[config.mk]
export PLATFORM = ihp-sg13g2
export DESIGN_NAME = writeback
export DESIGN_NICKNAME = d
export VERILOG_FILES = /design/src/rtl/writeback.sv
export SDC_FILE = /design/constraint.sdc
export NUM_CORES = 1
export LEC_CHECK = 0
export BUFFER_PORTS_ARGS = -buffer_cell sg13g2_buf_2
export CAP_MARGIN = 10
export CORE_MARGIN = 30
export CORE_UTILIZATION = 40
export CTS_BUF_LIST = sg13g2_buf_8
export DETAILED_ROUTE_END_ITERATION = 12
export REMOVE_ABC_BUFFERS = 1
export SYNTH_ARGS = -nofsm -noshare
export SYNTH_HDL_FRONTEND = slang
export SYNTH_SLANG_ARGS = --single-unit
[constraint.sdc]
create_clock -name clk -period 1.7 [get_ports clk]
set_input_delay 0.085 -clock clk [delete_from_list [all_inputs] [get_ports clk]]
set_output_delay 0.085 -clock clk [all_outputs]
set_load 0.005 [all_outputs]
[src/rtl/writeback.sv]
// writeback: final pipeline stage. Commits ALU results, load data and link
// addresses to an 8-entry register file. It also provides two bypassed read
// ports and a retired-instruction counter.
//
// Ports:
//   clk, reset        clock; synchronous active-high reset
//   wb_valid_in       retiring instruction present on wb_* this cycle
//   wb_instr          5-bit opcode of the retiring instruction
//   wb_rx             destination register index
//   wb_alu_r, wb_pc   ALU result and PC of the retiring instruction
//   i_mem_rdata       load data from memory
//   i_mem_rvalid      i_mem_rdata valid this cycle
//   wb_stall          high while a load waits for data; wb_* is not accepted
//   rd_a/b_addr       read port addresses
//   rd_a/b_data       read port data (combinational, bypassed from o_wr_*)
//   o_wr_en/addr/data register write taking effect at the next edge
//   o_retired         completed-instruction count (wraps)
module writeback #(
    parameter int DATA_W   = 16,
    parameter int NREGS    = 8,
    parameter int LINK_REG = 7,
    parameter int PC_STEP  = 2,
    parameter int AW       = $clog2(NREGS)
) (
    input  logic              clk,
    input  logic              reset,
    input  logic              wb_valid_in,
    input  logic [4:0]        wb_instr,
    input  logic [AW-1:0]     wb_rx,
    input  logic [DATA_W-1:0] wb_alu_r,
    input  logic [DATA_W-1:0] wb_pc,
    input  logic [DATA_W-1:0] i_mem_rdata,
    input  logic              i_mem_rvalid,
    output logic              wb_stall,
    input  logic [AW-1:0]     rd_a_addr,
    input  logic [AW-1:0]     rd_b_addr,
    output logic [DATA_W-1:0] rd_a_data,
    output logic [DATA_W-1:0] rd_b_data,
    output logic              o_wr_en,
    output logic [AW-1:0]     o_wr_addr,
    output logic [DATA_W-1:0] o_wr_data,
    output logic [15:0]       o_retired
);

    localparam logic [AW-1:0]     LINK_A = AW'(LINK_REG);
    localparam logic [DATA_W-1:0] STEP   = DATA_W'(PC_STEP);

    typedef enum logic {
        RUN     = 1'b0,
        WAIT_LD = 1'b1
    } state_t;

    state_t              state;
    state_t              state_d;
    logic [DATA_W-1:0]   regs [NREGS];
    logic [AW-1:0]       ld_rx;
    logic                is_alu;
    logic                is_ld;
    logic                is_link;
    logic                accept;
    logic                retire;
    logic                latch_ld;

    assign wb_stall = (state == WAIT_LD);
    assign accept   = wb_valid_in && !wb_stall;

    // Opcode classes; everything not listed retires without a write.
    always_comb begin
        is_alu  = 1'b0;
        is_ld   = 1'b0;
        is_link = 1'b0;
        case (wb_instr)
            5'b00000, 5'b00001, 5'b00010,
            5'b10000, 5'b10001, 5'b10010,
            5'b10110:          is_alu  = 1'b1;
            5'b00100:          is_ld   = 1'b1;
            5'b01100, 5'b11100: is_link = 1'b1;
            default: ;
        endcase
    end

    // State register
    always_ff @(posedge clk) begin
        if (reset) state <= RUN;
        else       state <= state_d;
    end

    // Next-state logic
    always_comb begin
        state_d = state;
        case (state)
            RUN:     if (accept && is_ld && !i_mem_rvalid) state_d = WAIT_LD;
            WAIT_LD: if (i_mem_rvalid)                     state_d = RUN;
            default: state_d = RUN;
        endcase
    end

    // Output logic. Reset suppresses any commit in its own cycle, so a
    // pending load caught by reset is simply dropped.
    always_comb begin
        o_wr_en   = 1'b0;
        o_wr_addr = '0;
        o_wr_data = '0;
        retire    = 1'b0;
        latch_ld  = 1'b0;
        if (!reset) begin
            case (state)
                RUN: begin
                    if (accept) begin
                        if (is_ld && !i_mem_rvalid) begin
                            latch_ld = 1'b1;
                        end else begin
                            retire = 1'b1;
                            if (is_ld) begin
                                o_wr_en   = 1'b1;
                                o_wr_addr = wb_rx;
                                o_wr_data = i_mem_rdata;
                            end else if (is_alu) begin
                                o_wr_en   = 1'b1;
                                o_wr_addr = wb_rx;
                                o_wr_data = wb_alu_r;
                            end else if (is_link) begin
                                o_wr_en   = 1'b1;
                                o_wr_addr = LINK_A;
                                o_wr_data = wb_pc + STEP;
                            end
                        end
                    end
                end
                WAIT_LD: begin
                    if (i_mem_rvalid) begin
                        retire    = 1'b1;
                        o_wr_en   = 1'b1;
                        o_wr_addr = ld_rx;
                        o_wr_data = i_mem_rdata;
                    end
                end
                default: ;
            endcase
        end
    end

    always_ff @(posedge clk) begin
        if (reset) begin
            regs      <= '{default: '0};
            ld_rx     <= '0;
            o_retired <= '0;
        end else begin
            if (o_wr_en)  regs[o_wr_addr] <= o_wr_data;
            if (latch_ld) ld_rx <= wb_rx;
            if (retire)   o_retired <= o_retired + 16'd1;
        end
    end

    // Read ports see the write happening this cycle.
    assign rd_a_data = (o_wr_en && rd_a_addr == o_wr_addr) ? o_wr_data
                                                          : regs[rd_a_addr];
    assign rd_b_data = (o_wr_en && rd_b_addr == o_wr_addr) ? o_wr_data
                                                          : regs[rd_b_addr];

endmodule

# Word level (Yosys, flattened, before mapping)
# Index checks and enable logic that the tools add are counted.
[op_classes]
n_addsub = 2
n_lt_le_gt_ge = 4
eq_ne = 11
muxes = 49
n_bitwise = 4
reduce_logical = 12
[ops]
columns = ["operator", "n"]
rows = [
  ["$mux W16", 14],
  ["$bwmux W128", 1],
  ["$bmux W16 S3", 2],
  ["$demux W16 S3", 1],
  ["$pmux W16 S2", 1],
  ["$eq A5 B5 Y1 const B", 5],
  ["$mux W3", 7],
  ["$mux W1", 19],
  ["$add A16 B1 Y16 const B", 1],
  ["$add A16 B2 Y16 const B", 1],
  ["$ge A4 B4 Y1 const B", 3],
  ["$not A3 Y4", 3],
  ["$logic_and A1 B1 Y1", 7],
  ["$reduce_or A7 Y1", 1],
  ["$eq A3 B3 Y1", 2],
  ["$pmux W1 S2", 3],
  ["$pmux W3 S2", 1],
  ["$eq A5 B1 Y1 const B", 1],
  ["$eq A5 B2 Y1 const B", 1],
  ["$eq A5 B3 Y1 const B", 1],
  ["$eq A5 B4 Y1 const B", 1],
  ["$logic_not A5 Y1", 1],
  ["$lt A4 B1 Y1 const B", 1],
  ["$logic_not A1 Y1", 2],
  ["other kinds (2)", 2],
]
[word_totals]
ff_bits = 148
inputBits = 66
output_inout_bits = 69
elab_cells = 93

# Logic depth before layout (Yosys ltp)
# Gate-level depths: netlist of run 1.
[depth]
word_depth = 16
mapped_depth = 13
ltp_nobuf = 8

# Worst setup path after synthesis of run 1
# OpenSTA, ideal clock, no wires.
[synth_path]
path_type = "flip-flop to output port"
from = "register state, in the netlist wb_stall"
to = "output rd_a_data[10]"
arrival_ps = 1329
required_ps = 1615
slack_ps = 286
path_stages_with_launch = 10
n_path_buf = 3
path_cell_list = "dfrbpq_1 nand2b_1 buf_1 nor3_2 a21oi_2 mux2_1 nor3_2 buf_8 buf_16 mux2_1"
[synth_between]
elab_chain_len = 8
elab_cells_between_ends = 15
cone_classes = "eq/ne: 1; mux: 10; bitwise: 1; reduce/logical: 3"
[synth_lines]
columns = ["item", "line_no", "rtl"]
rows = [
  ["start: declaration", "53", "state_t state;"],
  ["start signal: assignment", "85", "else state <= state_d;"],
  ["$logic_not A1 Y1", "65", "assign accept = wb_valid_in && !wb_stall;"],
  ["$logic_and A1 B1 Y1", "65", ""],
  ["$mux W3", "109", "if (accept) begin"],
  ["$pmux W3 S2", "107", "case (state)"],
  ["$mux W3", "106", "if (!reset) begin"],
  ["$eq A3 B3 Y1", "156", "assign rd_a_data = (o_wr_en && rd_a_addr == o_wr_addr) ? o_wr_data"],
  ["$logic_and A1 B1 Y1", "156", ""],
  ["$mux W16 (*)", "156", ""],
  ["end: declaration", "37", "output logic [DATA_W-1:0] rd_a_data,"],
]
# Mark *: on every way between the ends. The rest lies on a longest branch, timed or not.

# Final worst setup path of run 1
[layout_path]
from = "register state, in the netlist wb_stall"
to = "output rd_a_data[6]"
# The elaborated chain is that of the path after synthesis.

==> metrics.txt, run 1 <==
status complete, but fails checks; failing checks max-fanout violations, negative setup slack; switching fraction of total power between 15 and 20%; CTS tree built; Unique masters post-synth 39; Metal4 WL 1600 µm; static leakage power 1.54 µW; Hold Violations, Final 0; Max-slew headroom 88.3%; Yosys top cell by area dfrbpq_1; Area growth syn-to-layout 24.9%; Die Ht 274 µm; Post-Syn Area 0.0182 mm²; Critical Path Source Type register; Post-route DRC 0; GPL Wtd Cong 0.534; FF-to-FF Start wb_stall; first-pass GRT wire length ~67000 µm; Core ar. 0.0451 mm²; Flop pwr share 54.1%; flop-to-flop setup slack around 0.11 ns; slowest stage cell, crit path dfrbpq_2; Clk pin slew, worst setup/hold paths roughly 0.03 ns; DR vias/cell 6.11; Hold WC Path Type in2reg; f_max 559 MHz; num rows 56; worst setup path startpoint wb_stall; Tcrit/Tclk final 105%; grt ovf 0; critical path's top delay family simple AND/OR/NAND/NOR gates; Synth top area share 39.7%; Antenna diodes 0; Worst Path Arrival 1.70 ns; synth top area cells dfrbpq_1 (40%), mux4_1 (13%), mux2_1 (12%), nand2_1 (4.3%), o21ai_1 (3.8%); most used flip-flop cell after synthesis dfrbpq_1; Psw 1520 µW; Crit path largest cell delay between 0.15 and 0.2 ns; Clk Tree Root Cell buf_8; PwrDens 385 mW/mm²; Setup crit end kind output pin; CP bufs+invs 3; Final ANT Viol Nets 0; via count of the routed design roughly 8600; CTS buffer count 49; max-fanout violation count 1; initial antenna violation count 0; Starting Density between 40% and 50%; synthesized instance count 961; I/O pins 135; Setup WS post-layout -0.0880 ns; register bit total from synthesis 148; DP HPWL between 30000 and 40000 µm; WL Metal2 23900 µm; Worst Path Required 1.62 ns; Ys Warns 1; cell count along the critical path 9; combinational share of power 8.4%; number of global-route vias before repair just under 9000; Critical Path End rd_a_data[6]; CTS max path bufs 3; Crit Path Category reg2out; VDD IR max 5.83 mV; Worst-Skew Late Latency 0.31 ns; average size of a mapped cell 19.0 µm²; RSZ-0062 raised after global routing yes; cell internal pwr 7240 µW; drt total wl 44800 µm; Layout Cells excl Fill 1401; Synth top cells by count dfrbpq_1 (148), mux2_1 (121), nand2_1 (109), o21ai_1 (77), mux4_1 (64); Slew Viols, Final 0; crit path cell chain and2_2, and2_2, a221oi_1, nand4_1, nor3_2, buf_2, buf_8, mux2_1, buf_2; share of the yosys chip area belonging to registers about two fifths; largest net degree at the start of global routing 17; dpl cells ~1300; fin nets 1457; H-tree levels 5; Port Buffers 134; post-layout min period 1.79 ns; worst slew pin tran approximately 0.29 ns; share of layout cells above drive strength 1 23.6%; routed len/inst 32.0 µm; max-cap violations 0; die width around 270 µm; most frequent cell after synthesis dfrbpq_1; worst-case clock skew 0.00657 ns; Top Metal Used Metal5; Metal3 WL about 19000 µm; tap cell count 0; All-Layer GR Usage 7.94%; Clock power frac 37.5%; first-pass iteration count of the detailed router 5; Num Clock Sinks 148; Final setup viols 26; Final Util 50.5%; CP Max Fanout 6; HP Start i_mem_rvalid; DRT iter0 DRCs about 450; Critical R2R Capture regs[46]; full die area 0.0748 mm²; worst reg-to-reg path cell count 11
## state kept, by name, summed over array words and instances (netlist names)
| register | flops |
|---|---|
| ld_rx | 3 |
| o_retired | 16 |
| regs | 128 |
| wb_stall | 1 |
## tightest hold or removal path, cell delays in order
cell and delay (ns):
buf_2 0.09, inv_1 0.08, nand2_1 0.05, a21oi_1 0.06
## cells in the final DEF (no fill, tap or decap), types with 6 or more instances in the layout
master / Yosys / layout
nor4_2: 6 / 6
buf_16: 3 / 6
mux4_1: 64 / 64
dfrbpq_1: 148 / 147
o21ai_1: 77 / 77
nand2_2: 11 / 13
a221oi_1: 10 / 10
nand3_1: 46 / 46
nand2_1: 109 / 107
a21o_1: 9 / 8
nand2b_1: 10 / 9
nand4_1: 13 / 13
nor3_1: 15 / 15
buf_8: 28 / 78
nor2_1: 29 / 28
a21oi_1: 20 / 18
mux2_1: 121 / 120
nor2b_1: 58 / 57
nor3_2: 8 / 8
buf_4: 11 / 20
buf_1: 49 / 102
and2_1: 11 / 8
inv_1: 25 / 37
buf_2: 14 / 177
tiehi: 1 / 148
a21oi_2: 4 / 6
a22oi_1: 14 / 14
xor2_1: 6 / 6
xnor2_1: 23 / 23
## logic make-up (layout without fill, tap and decap cells)
logic type,Yosys count,after routing,share of synthesized area [%]
and+or+nand+nor,332,332,16.4
muxes,185,185,25.4
DFF,148,148,39.7
xor gates and xnor gates,29,29,2.31
AOI/OAI and AO/OA,134,134,7.40
buffers and inverters,132,425,8.75
other,1,148,0.0398
## final cells by class
| class | count | area, µm² |
|---|---|---|
| flip-flops and latches | 148 | 7250 |
| repair buffers | 337 | 3640 |
| clock inverters | 12 | 65.3 |
| inverters | 27 | 158 |
| multi-input cells | 680 | 9440 |
| clock buffers | 49 | 1160 |
| tie cells | 148 | 1070 |
| fillers | 2565 | 22300 |
## routing by layer
metal / GRT usage [%] / vias up
Metal1: - / 4322
Metal4: 0.315 / 8
Metal2: 20.1 / 4003
Metal5: 0 / -
Metal3: 12.2 / 226
## per-stage QoR
stage          TNS (ns)  instance area [µm²]  setup slack (ns)  hold WS, ns  total power [µW]
2_1_floorplan     -1.96                17900           -0.0891        0.138              5130
3_3_place_gp     -0.203                21000           -0.0313        0.285              5470
3_5_place_dp      -1.01                21000           -0.0653        0.291              5480
4_1_cts           -2.50                22700            -0.127       0.0893              8760
5_1_grt           -3.90                22800            -0.177        0.102              9000
6_report          -1.21                22800           -0.0880        0.106              8760
## power groups by stage
stage               combinational [µW]  clock, µW  sequential [µW]
floorplan                          349          0             4780
global placement                   688          0             4780
detailed placement                 692          0             4780
CTS                                717       3300             4740
global route                       782       3480             4740
finish                             733       3290             4740
## how the worst min path moves through the flow
| stage | endpoint | slack, ns | cells past startpoint |
|---|---|---|---|
| floorplan | ld_rx[0] | 0.14 | 1 |
| global placement | regs[108] | 0.29 | 2 |
| detailed placement | ld_rx[0] | 0.29 | 3 |
| CTS | wb_stall | 0.09 | 4 |
| global route | wb_stall | 0.10 | 4 |
| finish | wb_stall | 0.11 | 4 |
## timing repair
action,4_1_cts,5_1_grt
hold buffers,3,0
setup buffers,29,14
resized for setup,31,19
gates cloned,0,0
endpoints found under the hold margin,3,0
setup endpoints to repair,34,108
pin swaps,18,9
(Power assumes the default switching activity.)
==> run 2, diff against run 1 <==
Settings changed: CORE_UTILIZATION 40 to 35.
==> metrics.txt, run 2 (synthesized netlist as in run 1, its figures left out) <==
status complete, but fails checks (unchanged); failing checks max-fanout violations, negative setup slack (unchanged); Final setup viols 70 (was 26); leading cell types in the layout, fill and taps excluded buf_2 (175), tiehi (148), dfrbpq_1 (147) (was buf_2 (177), tiehi (148), dfrbpq_1 (147)); CTS max path bufs 3 (unchanged); All-Layer GR Usage 7.08% (was 7.94%); Area growth syn-to-layout 23.4% (was 24.9%); crit path cell chain nand2b_2, buf_2, nor3_2, a21oi_2, xnor2_1, nor3_2, buf_2, buf_8, mux2_1, buf_2 (was and2_2, and2_2, a221oi_1, nand4_1, nor3_2, buf_2, buf_8, mux2_1, buf_2); Metal4 WL 1660 µm (was 1600 µm); num rows 60 (was 56); worst slew pin tran 0.367 ns (was 0.294 ns); Final ANT Viol Nets 0 (unchanged); Worst Path Arrival 1.76 ns (was 1.70 ns); I/O pins 135 (unchanged); RSZ-0062 raised after global routing yes (unchanged); Max-slew headroom 85.3% (was 88.3%); max-fanout violation count 1 (unchanged); first-pass GRT wire length 67200 µm (was 66800 µm); VDD IR max 7.64 mV (was 5.83 mV); f_max 541 MHz (was 559 MHz); die width 288 µm (was 274 µm); Clk pin slew, worst setup/hold paths 0.03 ns (about the same); Metal3 WL 19700 µm (was 19200 µm); Top Metal Used Metal5 (unchanged); post-layout min period 1.85 ns (was 1.79 ns); Post-route DRC 0 (unchanged); CP Max Fanout 7 (was 6); Clk Tree Root Cell buf_8 (unchanged); Crit path largest cell delay 0.20 ns (was 0.19 ns); Core ar. 0.0517 mm² (was 0.0451 mm²); Critical Path Source Type register (unchanged); tap cell count 0 (unchanged); worst-case clock skew 0.00496 ns (was 0.00657 ns); routed len/inst 32.9 µm (was 32.0 µm); full die area 0.0831 mm² (was 0.0748 mm²); number of global-route vias before repair 8585 (was 8891); CTS buffer count 49 (unchanged); grt ovf 0 (unchanged); DR vias/cell 6.13 (was 6.11); slowest stage cell, crit path dfrbpq_2 (unchanged); DP HPWL 36800 µm (was 35500 µm); biggest regs regs x128, o_retired x16, ld_rx x3 (unchanged); share of layout cells above drive strength 1 22.5% (was 23.6%); commonest non-fill, non-tap cell in the layout buf_2 (unchanged); Antenna diodes 0 (unchanged); Slew Viols, Final 0 (unchanged); Die Ht 288 µm (was 274 µm); max FFs per register 128 (unchanged); via count of the routed design 8542 (was 8559); first-pass iteration count of the detailed router 4 (was 5); Worst-Skew Late Latency 0.31 ns (about the same); pre-CTS WS 0.0181 ns (was -0.0653 ns); Starting Density 35.3% (was 40.4%); Tcrit/Tclk final 109% (was 105%); Setup crit end kind output pin (unchanged); Top reg by flops regs (unchanged); static leakage power 1.96 µW (was 1.54 µW); drt total wl 45900 µm (was 44800 µm); setup TNS -4.77 ns (was -1.21 ns); Worst Path Required 1.62 ns (about the same); PwrDens 390 mW/mm² (was 385 mW/mm²); Num Clock Sinks 148 (unchanged); Port Buffers 134 (unchanged); Crit Path Category reg2out (unchanged); Hold Violations, Final 0 (unchanged); DRT iter0 DRCs 399 (was 452); CTS tree built (unchanged); WL Metal2 24500 µm (was 23900 µm); Finished Cell Area 0.0225 mm² (was 0.0228 mm²); Hold WC Path Type in2reg (unchanged); H-tree levels 5 (unchanged); fin nets 1449 (was 1457); GPL Wtd Cong 0.514 (was 0.534); Final Util 43.5% (was 50.5%); Setup WS post-layout -0.147 ns (was -0.0880 ns); max-cap violations 0 (unchanged); placed cell area 0.0208 mm² (was 0.0210 mm²); initial antenna violation count 0 (unchanged); critical path's most frequent cell buf_2; largest net degree at the start of global routing 17 (unchanged)
[run 2: metrics by stage]
step                hold slack [ns]  instances  total power (µW)
floorplan                     0.138       1003              5130
global placement              0.285       1304              5470
detailed placement            0.287       1304              5470
CTS                          0.0561       1378              8750
global route                 0.0963       1393              9000
finish                       0.0918       1393              8770
[run 2: path summary, 6_finish.rpt]
check | start | to | slack (ns) | cells past startpoint
worst min-delay path | i_mem_rvalid | wb_stall | 0.09 | 4
worst max register to register | wb_stall | regs[14] | -0.09 | 13
worst min register to register | regs[8] | regs[8] | 0.31 | 2
worst max-delay path | wb_stall | rd_a_data[15] | -0.15 | 10
[run 2: cell type report]
type | instances | area, µm²
repair buffers | 329 | 3370
fillers | 3091 | 29200
multi-input cells | 680 | 9430
clock inverters | 12 | 65.3
inverters | 27 | 160
clock buffers | 49 | 1160
tie cells | 148 | 1070
flip-flops and latches | 148 | 7250
[run 2: timing repair]
action,in CTS,in global routing
gates cloned,0,0
setup buffers,10,19
hold endpoints to repair,3,0
hold buffers,3,0
setup endpoints to repair,37,98
resized for setup,15,38
pin swaps,10,29
[run 2: metal layers]
layer,vias up,global-route usage (%)
Metal1,4305,-
Metal2,3992,18.0
Metal3,243,11.0
Metal4,2,0.0914
Metal5,-,0
[run 2: critical path: cells and delay by family, from the launching register on]
family	cells	cell delay (ns)
AO/OA/AOI/OAI	1	0.13
flip-flops	1	0.20
AND/OR/NAND/NOR	3	0.42
XOR/XNOR	1	0.13
multiplexers	1	0.19
buffers and inverters	4	0.40
[run 2: power by group]
group / total [µW] / internal, µW / switching (µW)
Sequential: 4740 / 4740 / 7.46
Clock: 3310 / 2130 / 1170
Combinational: 724 / 368 / 356
==> run 3, diff against run 2 <==
Settings changed: ABC_AREA set to 1, CORE_UTILIZATION 35 to 60, PLACE_DENSITY set to 0.84.
==> metrics.txt, run 3 <==
status complete, but fails checks (unchanged); failing checks max-fanout violations, negative setup slack (unchanged); Tot Pwr 8940 µW (was 8770 µW); FF-to-FF Start wb_stall (unchanged); GPL Wtd Cong 0.527 (was 0.514); Yosys top cell by area dfrbpq_1 (unchanged); Clk Tree Root Cell buf_8 (unchanged); All-Layer GR Usage 11.9% (was 7.08%); slowest stage cell, crit path dfrbpq_2 (unchanged); Unique masters post-synth 33 (was 39); setup TNS -4.00 ns (was -4.77 ns); leading cell types in the layout, fill and taps excluded o21ai_1 (293), a21oi_1 (268), buf_1 (163) (was buf_2 (175), tiehi (148), dfrbpq_1 (147)); share of layout cells above drive strength 1 17.2% (was 22.5%); tap cell count 0 (unchanged); num rows 44 (was 60); synthesized instance count 1295 (was 961); Core ar. 0.0281 mm² (was 0.0517 mm²); register bit total from synthesis 148 (unchanged); Hold WC Path Type in2reg (unchanged); DRT iter0 DRCs 972 (was 399); number of global-route vias before repair 10200 (was 8585); Post-Syn Area 0.0172 mm² (was 0.0182 mm²); critical path's most frequent cell buf_2 (unchanged); Setup crit end kind output pin (unchanged); die width 229 µm (was 288 µm); max-cap violations 0 (unchanged); Tcrit/Tclk final 110% (was 109%); Final ANT Viol Nets 0 (unchanged); CTS tree built (unchanged); f_max 535 MHz (was 541 MHz); Final Util 78.9% (was 43.5%); Layout fillers 1221 (was 3091); VDD IR max 4.57 mV (was 7.64 mV); worst-case clock skew 0.00569 ns (was 0.00496 ns); Crit path largest cell delay 0.19 ns (was 0.20 ns); crit path cell chain buf_2, nand2_2, buf_2, a21oi_1, buf_1, a21o_1, nand3_1, buf_2, inv_8, buf_16, nand3_1, nand2_2, buf_2 (was nand2b_2, buf_2, nor3_2, a21oi_2, xnor2_1, nor3_2, buf_2, buf_8, mux2_1, buf_2); Starting Density 61.2% (was 35.3%); post-layout min period 1.87 ns (was 1.85 ns); Setup WS post-layout -0.170 ns (was -0.147 ns); Worst-Skew Late Latency 0.30 ns (was 0.31 ns); most used flip-flop cell after synthesis dfrbpq_1 (unchanged); Max-slew headroom 87.0% (was 85.3%); CTS buffer count 49 (unchanged); H-tree levels 5 (unchanged); dpl cells 1671 (was 1304); CP Max Fanout 7 (unchanged); Ys Warns 1 (unchanged); Worst Path Arrival 1.78 ns (was 1.76 ns); DR vias/cell 6.35 (was 6.13); most frequent cell after synthesis o21ai_1 (was dfrbpq_1); Hold Violations, Final 0 (unchanged); Critical Path End rd_b_data[15] (was rd_a_data[15]); Synth top cells by count o21ai_1 (293), a21oi_1 (272), inv_1 (150), dfrbpq_1 (148), nand3_1 (85) (was dfrbpq_1 (148), mux2_1 (121), nand2_1 (109), o21ai_1 (77), mux4_1 (64)); average size of a mapped cell 13.3 µm² (was 19.0 µm²); WHS Path Cells 5 (was 4); DP HPWL 36600 µm (was 36800 µm); RSZ-0062 raised after global routing yes (unchanged); full die area 0.0526 mm² (was 0.0831 mm²); fin nets 1813 (was 1449); Clk pin slew, worst setup/hold paths 0.03 ns (about the same); CTS max path bufs 3 (unchanged); initial antenna violation count 0 (unchanged); Area growth syn-to-layout 28.9% (was 23.4%); Die Ht 229 µm (was 288 µm); PwrDens 403 mW/mm² (was 390 mW/mm²); Critical R2R Capture regs[73] (was regs[14]); commonest non-fill, non-tap cell in the layout o21ai_1 (was buf_2); drt total wl 48100 µm (was 45900 µm); Slew Viols, Final 0 (unchanged); I/O pins 135 (unchanged); Port Buffers 134 (unchanged); biggest regs regs x128, o_retired x16, ld_rx x3 (unchanged); max-fanout violation count 1 (unchanged); Num Clock Sinks 148 (unchanged); worst setup path startpoint wb_stall (unchanged); Worst Path Required 1.62 ns (about the same); Crit Path Category reg2out (unchanged); Top reg by flops regs (unchanged); first-pass GRT wire length 71500 µm (was 67200 µm); worst slew pin tran 0.326 ns (was 0.367 ns); routed len/inst 27.4 µm (was 32.9 µm); Critical Path Source Type register (unchanged); largest net degree at the start of global routing 17 (unchanged); Synth top area share 42.2% (was 39.7%); worst hold slack 0.184 ns (was 0.0918 ns); share of the yosys chip area belonging to registers 42.2% (was 39.7%); Antenna diodes 0 (unchanged); first-pass iteration count of the detailed router 5 (was 4); via count of the routed design 11200 (was 8542); max FFs per register 128 (unchanged); Final setup viols 33 (was 70); static leakage power 0.526 µW (was 1.96 µW); Layout Cells excl Fill 1757 (was 1393); worst reg-to-reg path cell count 16 (was 13); synth top area cells dfrbpq_1 (42%), o21ai_1 (15%), a21oi_1 (14%), inv_1 (4.7%), nand3_1 (4.5%) (was dfrbpq_1 (40%), mux4_1 (13%), mux2_1 (12%), nand2_1 (4.3%), o21ai_1 (3.8%)); Post-route DRC 0 (unchanged); grt ovf 0 (unchanged); flop-to-flop setup slack 0 ns (was -0.09 ns)
[run 3: power by group]
part	total (µW)	internal [µW]	switching (µW)
Clock	3310	2130	1180
Combinational	820	296	524
Sequential	4810	4790	20.0
[run 3: routing by layer]
layer	wire length, µm	vias up	track usage [%]	part of all wire [%]
Metal2	23200	5002	30.8	48
Metal3	19400	812	17.2	40
Metal5	120	-	0	0.25
Metal4	5380	17	1.02	11
Metal1	-	5329	-	-
[run 3: kinds of logic after synthesis]
family | share of synthesized area, %
other | 0.0422
XOR/XNOR | 0.675
buffers and inverters | 11.0
AO/OA/AOI/OAI | 33.7
flip-flops | 42.2
AND/OR/NAND/NOR | 12.5
[run 3: stage by stage]
| step | setup slack, ns | area (µm²) |
|---|---|---|
| 4_1_cts | -0.136 | 22000 |
| 6_report | -0.170 | 22200 |
| 3_3_place_gp | 0.00421 | 20400 |
| 5_1_grt | -0.300 | 22200 |
| 2_1_floorplan | -0.792 | 17300 |
| 3_5_place_dp | -0.0648 | 20400 |
[run 3: repair_timing]
action                     CTS  global route
hold endpoints to repair     4             0
setup endpoints to repair   39           112
pin swaps                    4             9
gates resized for setup     35            22
hold buffers                 5             0
setup buffers               13            13
[run 3: layout make-up]
| class | instances | area [µm²] | area share [%] |
|---|---|---|---|
| clock buffer | 49 | 1160 | 5.21 |
| clock inverter | 12 | 65.3 | 0.295 |
| inverter | 162 | 965 | 4.35 |
| multi-input combinational | 876 | 8160 | 36.8 |
| sequential | 148 | 7250 | 32.7 |
| tie | 148 | 1070 | 4.85 |
| timing repair buffer | 362 | 3500 | 15.8 |
[run 3: how the worst min path moves through the flow]
stage                        start       endpoint  slack (ns)
floorplan                    reset  o_retired[12]        0.14
global placement             reset       wb_stall        0.24
detailed placement           reset       wb_stall        0.24
CTS                 i_mem_rdata[6]        regs[6]        0.15
global route        i_mem_rdata[6]        regs[6]        0.15
finish              i_mem_rdata[6]        regs[6]        0.18
[run 3: worst max-delay path: cells and delay by family (launching register included)]
| kind | cells | cell delay (ns) |
|---|---|---|
| and+or+nand+nor | 4 | 0.34 |
| DFF | 1 | 0.19 |
| buffers and inverters | 7 | 0.70 |
| AOI/OAI and AO/OA | 2 | 0.24 |
